## config.mk

```make
export PLATFORM = asap7
export DESIGN_NAME = etroc2_frame_parser
export DESIGN_NICKNAME = d
export VERILOG_FILES = /design/src/rtl/etroc2_frame_pkg.sv /design/src/rtl/etroc2_crc8_40b.sv /design/src/rtl/etroc2_frame_parser.sv
export SDC_FILE = /design/constraint.sdc
export NUM_CORES = 1
export LEC_CHECK = 0
export BUFFER_PORTS_ARGS = -buffer_cell BUFx2_ASAP7_75t_R
export CAP_MARGIN = 20
export CORE_AREA = 3 3 22.6 22.8
export CORNER = WC
export DETAILED_ROUTE_END_ITERATION = 12
export DIE_AREA = 0 0 25.6 25.8
export PLACE_DENSITY = 0.48
export SETUP_SLACK_MARGIN = 50.0
export SLEW_MARGIN = 20
export SYNTH_ARGS = -nofsm -noshare
export SYNTH_HDL_FRONTEND = slang
export SYNTH_HIERARCHICAL = 1
export SYNTH_MINIMUM_KEEP_SIZE = 0
export SYNTH_SLANG_ARGS = --single-unit
```

## constraint.sdc

```tcl
# times in ps, capacitances in fF
create_clock -name clk -period 640 [get_ports clk]
set_clock_uncertainty 20 [all_clocks]
set_input_delay 32 -clock clk [delete_from_list [all_inputs] [get_ports clk]]
set_output_delay 32 -clock clk [all_outputs]
set_load 2 [all_outputs]
```

## src/rtl/etroc2_frame_pkg.sv

```systemverilog
// Shared constants for the ETROC2 frame parser: word markers, field positions, CRC polynomial.
package etroc2_frame_pkg;

  localparam logic [15:0] HEADER_MARK = 16'h3C5C;
  localparam logic [1:0]  HDR_TYPE    = 2'b00;
  localparam logic [1:0]  FILLER_TYPE = 2'b10;

  localparam int MARK_HI = 39;
  localparam int MARK_LO = 24;
  localparam int TYPE_HI = 23;
  localparam int TYPE_LO = 22;
  localparam int L1_HI   = 21;
  localparam int L1_LO   = 14;
  localparam int BCID_HI = 11;
  localparam int BCID_LO = 0;
  localparam int PIX_HI  = 36;
  localparam int PIX_LO  = 29;
  localparam int TDC_HI  = 28;
  localparam int TDC_LO  = 0;
  localparam int CHIP_HI = 38;
  localparam int CHIP_LO = 22;
  localparam int HITS_HI = 15;
  localparam int HITS_LO = 8;
  localparam int CRC_HI  = 7;
  localparam int CRC_LO  = 0;

  localparam logic [7:0] CRC8_POLY = 8'h97;

  typedef enum logic {IDLE, IN_FRAME} frame_state_t;

endpackage

```

## src/rtl/etroc2_crc8_40b.sv

```systemverilog
// Combinational next-CRC-8 (MSB first) over a W-bit word; only built with ETROC2_FRAME_CRC_EN.
`ifdef ETROC2_FRAME_CRC_EN
module etroc2_crc8_40b
  import etroc2_frame_pkg::*;
#(
  parameter int W = 40
) (
  input  logic [7:0]   crcIn,
  input  logic [W-1:0] data,
  output logic [7:0]   crcOut
);

  logic [7:0] c;
  logic       fb;

  // Bit-serial LFSR unrolled across the whole word, first bit is data[W-1].
  always_comb begin
    c  = crcIn;
    fb = 1'b0;
    for (int i = W - 1; i >= 0; i--) begin
      fb = c[7] ^ data[i];
      c  = {c[6:0], 1'b0} ^ (fb ? CRC8_POLY : 8'h00);
    end
    crcOut = c;
  end

endmodule
`endif

```

## src/rtl/etroc2_frame_parser.sv

```systemverilog
// ETROC2 frame-word parser feeding the pixel data checker, with frame-integrity counters.
// Optional running CRC-8 check is enabled by defining ETROC2_FRAME_CRC_EN.
module etroc2_frame_parser
  import etroc2_frame_pkg::*;
#(
  parameter logic [16:0] CHIP_ID = 17'h1_5A5A,
  parameter int          CNT_W   = 20
) (
  input  logic             clk,
  input  logic             reset,
  input  logic [39:0]      wordIn,
  input  logic             wordValid,
  output logic             hit,
  output logic             eventStart,
  output logic [28:0]      TDCData,
  output logic [7:0]       pixelID,
  output logic [11:0]      BCID,
  output logic             inFrame,
  output logic [CNT_W-1:0] frameCount,
  output logic [CNT_W-1:0] frameErrorCount,
  output logic [CNT_W-1:0] hitCountErrorCount,
  output logic [CNT_W-1:0] l1GapCount
`ifdef ETROC2_FRAME_CRC_EN
  ,
  output logic [CNT_W-1:0] crcErrorCount
`endif
);

  function automatic logic [CNT_W-1:0] satInc(input logic [CNT_W-1:0] v);
    return (&v) ? v : v + 1'b1;
  endfunction

  frame_state_t state, stateNext;

  logic       isHeader, isFiller, isData, isTrailer, isIllegal;
  logic       acceptHeader, acceptData, acceptTrailer, protoErr;
  logic       hitNext, startNext, hitsMismatch;
  logic       startSent, l1Seeded;
  logic [7:0] hitCnt, prevL1, hdrL1;

  assign isHeader  = (wordIn[MARK_HI:MARK_LO] == HEADER_MARK) && (wordIn[TYPE_HI:TYPE_LO] == HDR_TYPE);
  assign isFiller  = (wordIn[MARK_HI:MARK_LO] == HEADER_MARK) && (wordIn[TYPE_HI:TYPE_LO] == FILLER_TYPE);
  assign isData    = wordIn[MARK_HI];
  assign isTrailer = !wordIn[MARK_HI] && (wordIn[CHIP_HI:CHIP_LO] == CHIP_ID);
  assign isIllegal = !(isHeader || isFiller || isData || isTrailer);
  assign hdrL1     = wordIn[L1_HI:L1_LO];
  assign inFrame   = (state == IN_FRAME);

  always_ff @(posedge clk) begin
    if (reset) state <= IDLE;
    else       state <= stateNext;
  end

  always_comb begin
    stateNext = state;
    case (state)
      IDLE:     if (wordValid && isHeader)  stateNext = IN_FRAME;
      IN_FRAME: if (wordValid && isTrailer) stateNext = IDLE;
      default:  stateNext = IDLE;
    endcase
  end

  // A header is always taken (restarting any open frame); data/trailer only inside a frame.
  always_comb begin
    acceptHeader  = 1'b0;
    acceptData    = 1'b0;
    acceptTrailer = 1'b0;
    protoErr      = 1'b0;
    if (wordValid) begin
      if (isIllegal) begin
        protoErr = 1'b1;
      end else if (isHeader) begin
        acceptHeader = 1'b1;
        protoErr     = (state == IN_FRAME);
      end else if (isData) begin
        acceptData = (state == IN_FRAME);
        protoErr   = (state == IDLE);
      end else if (isTrailer) begin
        acceptTrailer = (state == IN_FRAME);
        protoErr      = (state == IDLE);
      end
    end
    hitNext      = acceptData;
    startNext    = (acceptData || acceptTrailer) && !startSent;
    hitsMismatch = acceptTrailer && (wordIn[HITS_HI:HITS_LO] != hitCnt);
  end

  always_ff @(posedge clk) begin
    if (reset) begin
      hit                <= 1'b0;
      eventStart         <= 1'b0;
      TDCData            <= '0;
      pixelID            <= '0;
      BCID               <= '0;
      frameCount         <= '0;
      frameErrorCount    <= '0;
      hitCountErrorCount <= '0;
      l1GapCount         <= '0;
      hitCnt             <= '0;
      startSent          <= 1'b0;
      prevL1             <= '0;
      l1Seeded           <= 1'b0;
    end else begin
      hit        <= hitNext;
      eventStart <= startNext;
      if (acceptHeader) begin
        BCID      <= wordIn[BCID_HI:BCID_LO];
        hitCnt    <= '0;
        startSent <= 1'b0;
        prevL1    <= hdrL1;
        l1Seeded  <= 1'b1;
        if (l1Seeded && (hdrL1 != prevL1 + 8'd1)) l1GapCount <= satInc(l1GapCount);
      end
      if (acceptData) begin
        TDCData   <= wordIn[TDC_HI:TDC_LO];
        pixelID   <= wordIn[PIX_HI:PIX_LO];
        startSent <= 1'b1;
        if (hitCnt != 8'hFF) hitCnt <= hitCnt + 8'd1;
      end
      if (acceptTrailer) frameCount <= satInc(frameCount);
      if (hitsMismatch)  hitCountErrorCount <= satInc(hitCountErrorCount);
      if (protoErr)      frameErrorCount <= satInc(frameErrorCount);
    end
  end

`ifdef ETROC2_FRAME_CRC_EN
  logic [7:0] crcReg, crcWord, crcTrail;

  etroc2_crc8_40b #(.W(40)) uCrcWord (
    .crcIn  (acceptHeader ? 8'h00 : crcReg),
    .data   (wordIn),
    .crcOut (crcWord)
  );

  etroc2_crc8_40b #(.W(32)) uCrcTrail (
    .crcIn  (crcReg),
    .data   (wordIn[39:8]),
    .crcOut (crcTrail)
  );

  always_ff @(posedge clk) begin
    if (reset) begin
      crcReg        <= '0;
      crcErrorCount <= '0;
    end else begin
      if (acceptHeader || acceptData) crcReg <= crcWord;
      if (acceptTrailer && (crcTrail != wordIn[CRC_HI:CRC_LO])) crcErrorCount <= satInc(crcErrorCount);
    end
  end
`endif

endmodule
```

# Word-level counts from Yosys, hierarchy flattened
# Cells that the tools add are included.
[classes]
add_sub_neg = 6
eq_ne = 6
n_mux = 25
bitwise = 5
reduce_logical = 24
[op_table]
columns = ["op", "count"]
rows = [
  ["20-bit by 1-bit adder with 20-bit output (second input constant)", 4],
  ["20-bit AND reduction", 4],
  ["8-bit 2-to-1 mux", 3],
  ["1-bit 2-to-1 mux", 21],
  ["17-bit == test (second input constant)", 1],
  ["8-bit by 1-bit adder with 8-bit output (second input constant)", 2],
  ["16-bit by 14-bit == test with 1-bit output (second input constant)", 1],
  ["8-bit inequality test", 2],
  ["1-bit logical AND", 8],
  ["8-bit inequality test (second input constant)", 1],
  ["2-bit AND reduction", 3],
  ["1-bit inverter", 5],
  ["1-bit logical OR", 4],
  ["3-bit AND reduction", 1],
  ["2-bit == test (second input constant)", 1],
  ["1-bit zero test", 2],
  ["2-bit zero test", 1],
  ["1-bit case mux with 2 select lines", 1],
  ["2-bit nonzero test", 1],
]
[totals]
regBits = 150
inputBits = 43
wordCells = 80

# Logic depth before layout (Yosys ltp)
# Gate-level depths: netlist of the first run.
[logic_depth]
word_depth = 10
depth_mapped = 10
mapped_depth_nobuf = 7

# Worst setup path after synthesis of the first run
# OpenSTA, ideal clock, no wires.
[synth_timing]
kind = "register -> register"
startpoint = "register frameErrorCount[0]"
endpoint = "register frameErrorCount[3]"
arrival_time_ps = 540.2
required_ps = 593.2
path_slack_ps = 53.0
path_stages_with_launch = 10
n_path_buf = 3
cell_sequence = "DFFHQNx1 -> OR4x2 -> OR4x1 -> OR4x1 -> OAI21x1 -> OR3x1 -> BUFx6f -> BUFx12f -> OA211x2 -> BUFx6f"
[synth_between]
elab_chain_cells = 3
elab_cells_between_ends = 4
[synth_rtl]
columns = ["element", "line", "rtl"]
rows = [
  ["from (decl)", "etroc2_frame_parser.sv:20", "output logic [CNT_W-1:0] frameErrorCount,"],
  ["from (signal assigned)", "etroc2_frame_parser.sv:122", "if (protoErr) frameErrorCount <= satInc(frameErrorCount);"],
  ["parallel branches: the longest is 3 deep, another holds 20-bit by 1-bit adder with 20-bit output", "n/a", ""],
]
# Several ways; the timed one is not identified.
# A chain may end at the register's enable or synchronous reset.

# Worst setup path after layout of the first run
[layout_timing]
startpoint = "register l1GapCount[9]"
endpoint = "register l1GapCount[12]"
[layout_between]
elab_chain_cells = 3
elab_cells_between_ends = 4
[layout_rtl]
columns = ["element", "line", "rtl"]
rows = [
  ["from (decl)", "etroc2_frame_parser.sv:22", "output logic [CNT_W-1:0] l1GapCount"],
  ["from (signal assigned)", "etroc2_frame_parser.sv:112", "if (l1Seeded && (hdrL1 != prevL1 + 8'd1)) l1GapCount <= satInc(l1GapCount);"],
  ["parallel branches: the longest is 3 deep, another holds 20-bit by 1-bit adder with 20-bit output", "n/a", ""],
]
# Several ways; the timed one is not identified.

==> run summary, run 1 <==
Gp weighted congestion: 0.542
HP Class: input port to register
Most common flop cell mapped by yosys: DFFHQNx1
Final WS setup: 68.3 ps
Final Hold Viols: 0
Total Power: 0.489 mW
Number of remaining DRC errors: 0
Number of global-route vias before repair: 7924
Fillers: 1879
Post-synthesis cell count: 926
Kind of end point of the critical path: register
Buf/Inv on CP: 2
Full die area: 660 um^2
VDD IR-drop max: 0.00135 V
Wire length on M2: 1150 um
Yosys warning total: 32
WP data arrival: 656 ps
Setup CP Type: register to register
CTS Buf Count: 17
Clock Latency Late Sink: 127 ps
Dpl hpwl: 2210 um
Total GRT Usage: 5.33%
P_leak: 1960 nW
Most common cell in the synthesized netlist: INVx1
CP Launch Type: register
Post-synthesis sequential area ratio: 38.7%
Placement Rows: 72
IO Count: 175
Largest delay share family, worst path: simple AND/OR/NAND/NOR gates
GR Overflow Total: 0
Clock Path Buffers: 2
Routed wl M4: 397 um
DR iter-0 viols: 212
Netlist Area Pre-Place: 113 um^2
Synthesized Nets: 969
Worst slew pin tran: 252 ps
Final Cell Area: 137 um^2
Yosys cell types: 37
Yosys top cell area share: 38.7%
Starting Density: 29.8%
DRT Pass-1 Iters: 4
CP max FO: 27
CTS tree: built
Yosys top cell by area: DFFHQNx1
Maxcap violations: 0
Die Height: 25.8 um
Final nets: 1174
Status: finished, final reports clean
Slowest cell on the critical path: DFFHQNx1
Ratio of cells with drive above 1 in the final layout: 46.9%
First-pass GRT wire length: 4430 um
Sum Neg Setup Slack: 0 ps
Post-layout min period: 572 ps
Worst hold slack: 7.12 ps
Seq cells post-synth: 150
Slowest Stage Delay on Critical Path: 100 ps
DP Area: 123 um^2
Routed wl M3: 1270 um
Final antenna-violating net count: 0
Cell Count Post-Placement: 1151
Place WS: 45.7 ps
Vias/cell: 6.40
Area contributors post-synth: DFFHQNx1, OA211x2, BUFx2
Max-slew violation count: 0
Total Wirelength: 2950 um
P per Cell Area: 3570 nW/um^2
Via Count: 8224
Final setup viols: 0
Post-synth top cells: INVx1, DFFHQNx1, BUFx2
Core area: 380 um^2
I/O Buffers: 174
N_diodes: 0
RSZ-0062 raised after global routing: no
Clock slew at reported path FFs: 24 ps
Die Span X: 25.6 um
WL/cell: 2.29 um
Synthesized area per cell: 0.122 um^2
Synth async-reset ratio: 0%
CP Cell Sequence: OR4x1 > OR4x1 > INVx1 > AND5x1 > AOI221x1 > BUFx6f > NAND2x2 > OA211x2
Post-layout util: 36.0%
Most common cell on crit path: OR4x1
Clock root buffer: BUFx4
Final worst-path cycle share: 89.3%
CTS Sinks: 150
Slew HR: 21.2%
Area grow syn2layout: 21.1%
H-tree levels: 4
Max Fclk: 1.75 GHz
Req. time, crit path: 724 ps
Largest net degree at the start of global routing: 86
Fin cells: 1286
repair_timing:
item,4_1_cts,5_1_grt
endpoints found under the hold margin,70,1
pin swaps,0,2
hold buffers,101,1
gates cloned,0,0
resized for setup,1,3
setup endpoints to repair,6,16
setup buffers,0,3
power by group:
group          switching [mW]  internal (mW)  total (mW)
registers            0.000122          0.219       0.219
logic                  0.0121         0.0121      0.0257
clock network          0.0901          0.154       0.244
state kept, by name (all words and copies together) (netlist names):
signal and flops:
hit 1, frameCount 20, prevL1 8, inFrame 1, l1GapCount 20, eventStart 1, BCID 12, l1Seeded 1
hitCountErrorCount 20, frameErrorCount 20, hitCnt 8, pixelID 8, TDCData 29, startSent 1
path summary, 6_finish.rpt:
kind,from,end,slack (ps),cells after the start
max,l1GapCount[9],l1GapCount[12],68,8
min,wordIn[27],TDCData[27],7,5
max reg2reg,l1GapCount[9],l1GapCount[12],68,8
min reg2reg,l1Seeded,l1Seeded,59,1
tightest hold or removal path, cell delays in order:
cell and delay, ps:
BUFx2 23, BUFx2 29, INVx1 22, NAND2x1 17, OA211x2 50
metal layers:
metal	GRT usage (%)	vias up	share of wire [%]
M1	-	3412	-
M2	10.9	4360	39
M3	9.63	357	43
M4	3.98	95	13
M5	1.80	0	4.5
M6	0	0	0
M7	0	-	0
kinds of logic (layout without fill, tap and decap cells):
logic type | after synthesis | count (layout) | share of synthesized area (%)
DFF | 150 | 150 | 38.7
AOI/OAI and AO/OA | 174 | 174 | 18.5
adders and majority gates | 1 | 1 | 0.116
and+or+nand+nor | 303 | 303 | 24.9
xor gates and xnor gates | 26 | 26 | 3.69
buffers and inverters | 272 | 488 | 14.1
layout by cell type, fill, tap and decap left out, types with 25 or more instances in the layout:
| cell type | count |
|---|---|
| OA211x2 | 77 |
| OR4x1 | 27 |
| OR3x1 | 44 |
| DFFHQNx1 | 150 |
| AND2x2 | 25 |
| AO21x1 | 32 |
| NAND2x1 | 62 |
| INVx1 | 156 |
| AND3x1 | 44 |
| BUFx2 | 296 |
| OR2x2 | 45 |
area by class of cell:
cell class              instances  area (um^2)  share of cell area (%)
inverters                     157         6.91                    5.05
repair buffers                301         22.2                    16.2
flip-flops and latches        150         43.7                    31.9
multi-input cells             504         53.7                    39.2
clock inverters                 4        0.437                   0.319
well taps                     144         4.20                    3.07
clock buffers                  26         5.82                    4.25
Power figures use the tool's default switching activity.
==> run 2, diff against run 1 <==
--- a/config.mk
+++ b/config.mk
@@ -7,11 +7,11 @@
 export LEC_CHECK = 0
 export BUFFER_PORTS_ARGS = -buffer_cell BUFx2_ASAP7_75t_R
 export CAP_MARGIN = 20
-export CORE_AREA = 3 3 22.6 22.8
+export CORE_AREA = 3 3 17.5 17.7
 export CORNER = WC
 export DETAILED_ROUTE_END_ITERATION = 12
-export DIE_AREA = 0 0 25.6 25.8
-export PLACE_DENSITY = 0.48
+export DIE_AREA = 0 0 20.5 20.7
+export PLACE_DENSITY_LB_ADDON = 0.3
 export SETUP_SLACK_MARGIN = 50.0
 export SLEW_MARGIN = 20
 export SYNTH_ARGS = -nofsm -noshare
==> run summary, run 2 (synthesis results as in run 1) <==
Status: finished, final reports clean
I/O Buffers: 174 (unchanged)
Sum Neg Setup Slack: 0 ps (unchanged)
HP Class: input port to register
Worst slew pin tran: 224 ps (-28.0 ps)
Final Hold Viols: 0 (unchanged)
Buf/Inv on CP: 1 (-1)
RR Startpoint: frameErrorCount[6]
GR Overflow Total: 0 (unchanged)
Worst hold slack: 4.24 ps (-2.87 ps)
IO Count: 175 (unchanged)
Total Wirelength: 2680 um (-9.0%)
DR iter-0 viols: 188 (-11%)
Core area: 207 um^2 (-46%)
CTS tree: built
Slew HR: 29.9% (+8.8 points)
Reg2Reg Setup Slack: 62 ps (-7 ps)
Placement Rows: 53 (-26%)
Commonest non-fill, non-tap cell in the layout: BUFx2
P_sw: 0.0945 mW (-7.6%)
Setup CP Type: register to register
Place WS: 47.2 ps (+1.48 ps)
Max reg flops: 29 (unchanged)
Clock Latency Late Sink: 122 ps (-4 ps)
Most common cell on crit path: OR4x1
Worst hold path depth: 4 (-1)
Vias/cell: 6.81 (+6.5%)
Sequential share of power: 47.5% (+2.7 points)
H-tree levels: 4 (unchanged)
Wire length on M2: 944 um (-18%)
Final antenna-violating net count: 0 (unchanged)
Area of the multi-input gates: 53.6 um^2 (about the same)
VDD IR-drop max: 0.00170 V (+25%)
Final setup viols: 0 (unchanged)
P per Cell Area: 3440 nW/um^2 (-3.6%)
Starting Density: 54.6% (+25 points)
Max Fclk: 1.73 GHz (-1.1%)
R2r endpoint: frameErrorCount[0]
Number of global-route vias before repair: 7721 (-2.6%)
Die Span X: 20.5 um (-20%)
Req. time, crit path: 720 ps (-4 ps)
Die Height: 20.7 um (-20%)
DP Area: 122 um^2 (-0.82%)
Clock Path Buffers: 2 (unchanged)
Total GRT Usage: 7.42% (+2.1 points)
Final nets: 1165 (-0.77%)
CP Cell Sequence: OR4x1 > OR4x1 > OR4x1 > OAI21x1 > OR3x2 > BUFx6f > OA21x2 > OA21x2
Hold endpoint: TDCData[24]
CTS Buf Count: 17 (unchanged)
Worst hold start: wordIn[24]
P_leak: 1930 nW (-1.6%)
Gp weighted congestion: 0.542 (about the same)
Seq. cell area: 43.7 um^2 (unchanged)
Post-layout min period: 578 ps (+6.63 ps)
CTS Sinks: 150 (unchanged)
Internal power: 0.367 mW (-4.8%)
Clock slew at reported path FFs: 23 ps (about the same)
Max-slew violation count: 0 (unchanged)
Kind of end point of the critical path: register
WL/cell: 2.17 um (-5.5%)
CP Launch Type: register
Combinational power share: 5.4% (about the same)
Cell Count Post-Placement: 1113 (-3.3%)
Final worst-path cycle share: 90.4% (+1.0 points)
RSZ-0062 raised after global routing: yes
Final WS setup: 61.6 ps (-6.63 ps)
Clock root buffer: BUFx4
Largest net degree at the start of global routing: 49 (-43%)
Largest Register: TDCData
Via Count: 8441 (+2.6%)
CP max FO: 14 (-48%)
Sw Share: 20.4% (-0.50 points)
Final Cell Area: 135 um^2 (-1.8%)
N_diodes: 0 (unchanged)
Most frequent cells in the layout: BUFx2, INVx1, DFFHQNx1
Clock Power Share: 47.1% (-2.8 points)
First-pass GRT wire length: 4070 um (-8.1%)
WP data arrival: 659 ps (+3 ps)
Fin cells: 1239 (-3.7%)
Routed wl M3: 1200 um (-5.8%)
DRT Pass-1 Iters: 4 (unchanged)
Fillers: 1100 (-41%)
Number of remaining DRC errors: 0 (unchanged)
Dpl hpwl: 2000 um (-9.6%)
Worst R2R Path Depth: 8 (unchanged)
Routed wl M4: 421 um (+6.0%)
Full die area: 424 um^2 (-36%)
Ratio of cells with drive above 1 in the final layout: 46.5% (-0.42 points)
Largest delay share family, worst path: simple AND/OR/NAND/NOR gates
Area grow syn2layout: 18.9%
Slowest Stage Delay on Critical Path: 99 ps (-2 ps)
Slowest cell on the critical path: DFFHQNx1
Maxcap violations: 0 (unchanged)
-- run 2: cell types whose count changed in the layout (fill, tap and decap cells not counted), sizes merged --
cell  previous run  this run
BUF            327       319
INV            161       160
-- run 2: per-layer routing --
metal	global-route usage, %	share of wire, %
M5	2.31	4.5
M2	15.0	35
M3	13.8	45
M7	0	0
M4	5.37	16
M6	0	0
-- run 2: worst min-delay path: stages --
cell,delay [ps]
BUFx2,20
BUFx2,29
OR2x2,28
OA211x2,31
-- run 2: final cells by class --
class,instances,share of cell area [%]
Multi-Input combinational cell,504,39.9
Sequential cell,150,32.5
Timing Repair Buffer,292,16.0
Inverter,157,5.14
Clock buffer,27,3.98
Tap cell,106,2.30
Clock inverter,3,0.184
-- run 2: stage by stage --
stage	power [mW]	utilization [%]
CTS	0.464	64.7
global placement	0.245	58.8
detailed placement	0.245	58.8
finish	0.463	64.9
floorplan	0.239	-
global route	0.473	64.9
-- run 2: power groups by stage --
stage               clock network, mW  logic, mW  registers (mW)
global placement                    0     0.0182           0.227
floorplan                           0     0.0120           0.227
CTS                             0.220     0.0245           0.220
finish                          0.218     0.0251           0.220
global route                    0.227     0.0262           0.220
detailed placement                  0     0.0182           0.227
-- run 2: timing repair --
action | 4_1_cts | 5_1_grt
setup buffers | 1 | 0
hold buffers | 92 | 3
resized for setup | 0 | 3
setup endpoints to repair | 5 | 13
endpoints found under the hold margin | 83 | 3
-- run 2: worst max-delay path by stage --
stage / depth (start not counted) / startpoint / endpoint / slack (ps)
detailed placement: 8 / l1GapCount[9] / l1GapCount[15] / 47
floorplan: 9 / frameErrorCount[0] / frameErrorCount[3] / 53
CTS: 8 / frameErrorCount[6] / frameErrorCount[0] / 56
global route: 8 / frameErrorCount[6] / frameErrorCount[0] / 48
global placement: 8 / l1GapCount[9] / l1GapCount[15] / 53
finish: 8 / frameErrorCount[6] / frameErrorCount[0] / 62
==> run 3, diff against run 2 <==
--- a/config.mk
+++ b/config.mk
@@ -7,10 +7,10 @@
 export LEC_CHECK = 0
 export BUFFER_PORTS_ARGS = -buffer_cell BUFx2_ASAP7_75t_R
 export CAP_MARGIN = 20
-export CORE_AREA = 3 3 17.5 17.7
+export CORE_AREA = 3 3 21.7 14.5
 export CORNER = WC
 export DETAILED_ROUTE_END_ITERATION = 12
-export DIE_AREA = 0 0 20.5 20.7
+export DIE_AREA = 0 0 24.7 17.5
 export PLACE_DENSITY_LB_ADDON = 0.3
 export SETUP_SLACK_MARGIN = 50.0
 export SLEW_MARGIN = 20
==> run summary, run 3 (synthesis results as in run 1) <==
Post-layout min period: 579 ps (+0.367 ps)
Die Height: 17.5 um (-15%)
Combinational power share: 5.9% (+0.5 points)
Final setup viols: 0 (unchanged)
H-tree levels: 4 (unchanged)
Sum Neg Setup Slack: 0 ps (unchanged)
I/O Buffers: 174 (unchanged)
Final Hold Viols: 0 (unchanged)
Kind of end point of the critical path: register
Clock Latency Late Sink: 124 ps (about the same)
Slew HR: 29.8% (-0.063 points)
Die Span X: 24.7 um (+20%)
RSZ-0062 raised after global routing: yes
Most frequent cells in the layout: BUFx2, INVx1, DFFHQNx1
Clock root buffer: BUFx4
Largest delay share family, worst path: simple AND/OR/NAND/NOR gates
Max reg flops: 29 (unchanged)
VDD IR-drop max: 0.00186 V (+9.6%)
Most common cell on crit path: OR4x1
Number of global-route vias before repair: 7788 (+0.87%)
DRT Pass-1 Iters: 7 (+3)
GR Overflow Total: 0 (unchanged)
Sequential share of power: 50.6% (+3.1 points)
DP Area: 121 um^2 (-0.75%)
Fillers: 1056 (-4.0%)
P_leak: 1910 nW (-0.84%)
Area grow syn2layout: 17.8%
Slowest Stage Delay on Critical Path: 98 ps (about the same)
P per Cell Area: 3260 nW/um^2 (-5.2%)
CTS Sinks: 150 (unchanged)
P_sw: 0.0906 mW (-4.1%)
Final Cell Area: 133 um^2 (-0.99%)
Via Count: 8575 (+1.6%)
Largest net degree at the start of global routing: 88 (+80%)
Max Fclk: 1.73 GHz (about the same)
Final worst-path cycle share: 90.4% (about the same)
WP data arrival: 665 ps (+7 ps)
Clock Path Buffers: 2 (unchanged)
Buf/Inv on CP: 1 (unchanged)
Slowest cell on the critical path: DFFHQNx1
IO Count: 175 (unchanged)
CP max FO: 14 (unchanged)
Total Power: 0.435 mW (-6.2%)
Starting Density: 54.8% (+0.23 points)
Sw Share: 20.9% (+0.44 points)
CTS tree: built
N_diodes: 0 (unchanged)
WL/cell: 2.28 um (+5.1%)
Maxcap violations: 0 (unchanged)
Largest Register: TDCData
Final WS setup: 61.3 ps (-0.367 ps)
Worst slew pin tran: 224 ps (+0.203 ps)
HP Class: input port to register
Core area: 206 um^2 (-0.42%)
Commonest non-fill, non-tap cell in the layout: BUFx2
Final antenna-violating net count: 0 (unchanged)
Total GRT Usage: 7.50% (+0.079 points)
Clock slew at reported path FFs: 22 ps (about the same)
Final nets: 1168 (+0.26%)
Status: finished, final reports clean
Dpl hpwl: 2070 um (+3.7%)
Max-slew violation count: 0 (unchanged)
Full die area: 432 um^2 (+1.9%)
CTS Buf Count: 17 (unchanged)
Number of remaining DRC errors: 0 (unchanged)
Vias/cell: 7.04 (+3.3%)
Clock Power Share: 43.6% (-3.5 points)
Gp weighted congestion: 0.557 (+2.9%)
Placement Rows: 41 (-23%)
Place WS: 49.9 ps (+2.67 ps)
Req. time, crit path: 726 ps (+6 ps)
CP Cell Sequence: OR4x1 > OR4x1 > OR4x1 > OAI21x1 > OR3x2 > BUFx6f > OR3x1 > AND3x1
First-pass GRT wire length: 4140 um (+1.6%)
Ratio of cells with drive above 1 in the final layout: 46.7% (+0.23 points)
Internal power: 0.342 mW (-6.7%)
Setup CP Type: register to register
CP Launch Type: register
Total Wirelength: 2770 um (+3.4%)
DR iter-0 viols: 228 (+21%)
[run 3: final cells by class]
cell class | count | area, um^2 | area share, %
clock inverter | 2 | 0.146 | 0.109
timing repair buffer | 295 | 21.7 | 16.3
tap | 82 | 2.39 | 1.80
inverter | 157 | 6.91 | 5.19
clock buffer | 28 | 4.56 | 3.43
sequential | 150 | 43.7 | 32.8
multi-input combinational | 504 | 53.7 | 40.3
[run 3: per-stage QoR]
step / cells / utilization, % / hold slack [ps]
2_1_floorplan: 926 / - / 36.9
3_3_place_gp: 1087 / 58.6 / 57.1
3_5_place_dp: 1087 / 58.6 / 57.6
4_1_cts: 1212 / 64.2 / 0.256
5_1_grt: 1218 / 64.6 / 0.509
6_report: 1218 / 64.6 / 6.63
[run 3: final timing paths]
check / start / to / slack, ps / cells past startpoint
worst max-delay path: frameErrorCount[6] / frameErrorCount[18] / 61 / 8
worst min-delay path: wordIn[20] / prevL1[6] / 7 / 4
worst max register to register: frameErrorCount[6] / frameErrorCount[18] / 61 / 8
worst min register to register: l1Seeded / l1Seeded / 57 / 1
[run 3: power by group through the flow]
stage	registers, mW	logic (mW)	clock network (mW)
2_1_floorplan	0.227	0.0120	0
3_3_place_gp	0.227	0.0184	0
3_5_place_dp	0.227	0.0185	0
4_1_cts	0.220	0.0248	0.191
5_1_grt	0.220	0.0265	0.199
6_report	0.220	0.0254	0.189
[run 3: what timing repair did]
action	4_1_cts	5_1_grt
endpoints found under the setup margin	0	11
hold buffers	95	3
endpoints found under the hold margin	68	4
gates resized for setup	0	4
setup buffers	0	1
[run 3: routing by layer]
metal  vias to the layer above  track usage (%)  wire, um
M1                        3400                -         -
M2                        4499             15.8      1040
M7                           -                0         0
M4                         135             4.09       345
M6                           0                0         0
M3                         539             13.7      1190
M5                           2             3.26       196
[run 3: tightest hold or removal path, stage by stage]
cell and delay, ps:
BUFx2 23, BUFx2 35, BUFx2 32, OA211x2 46
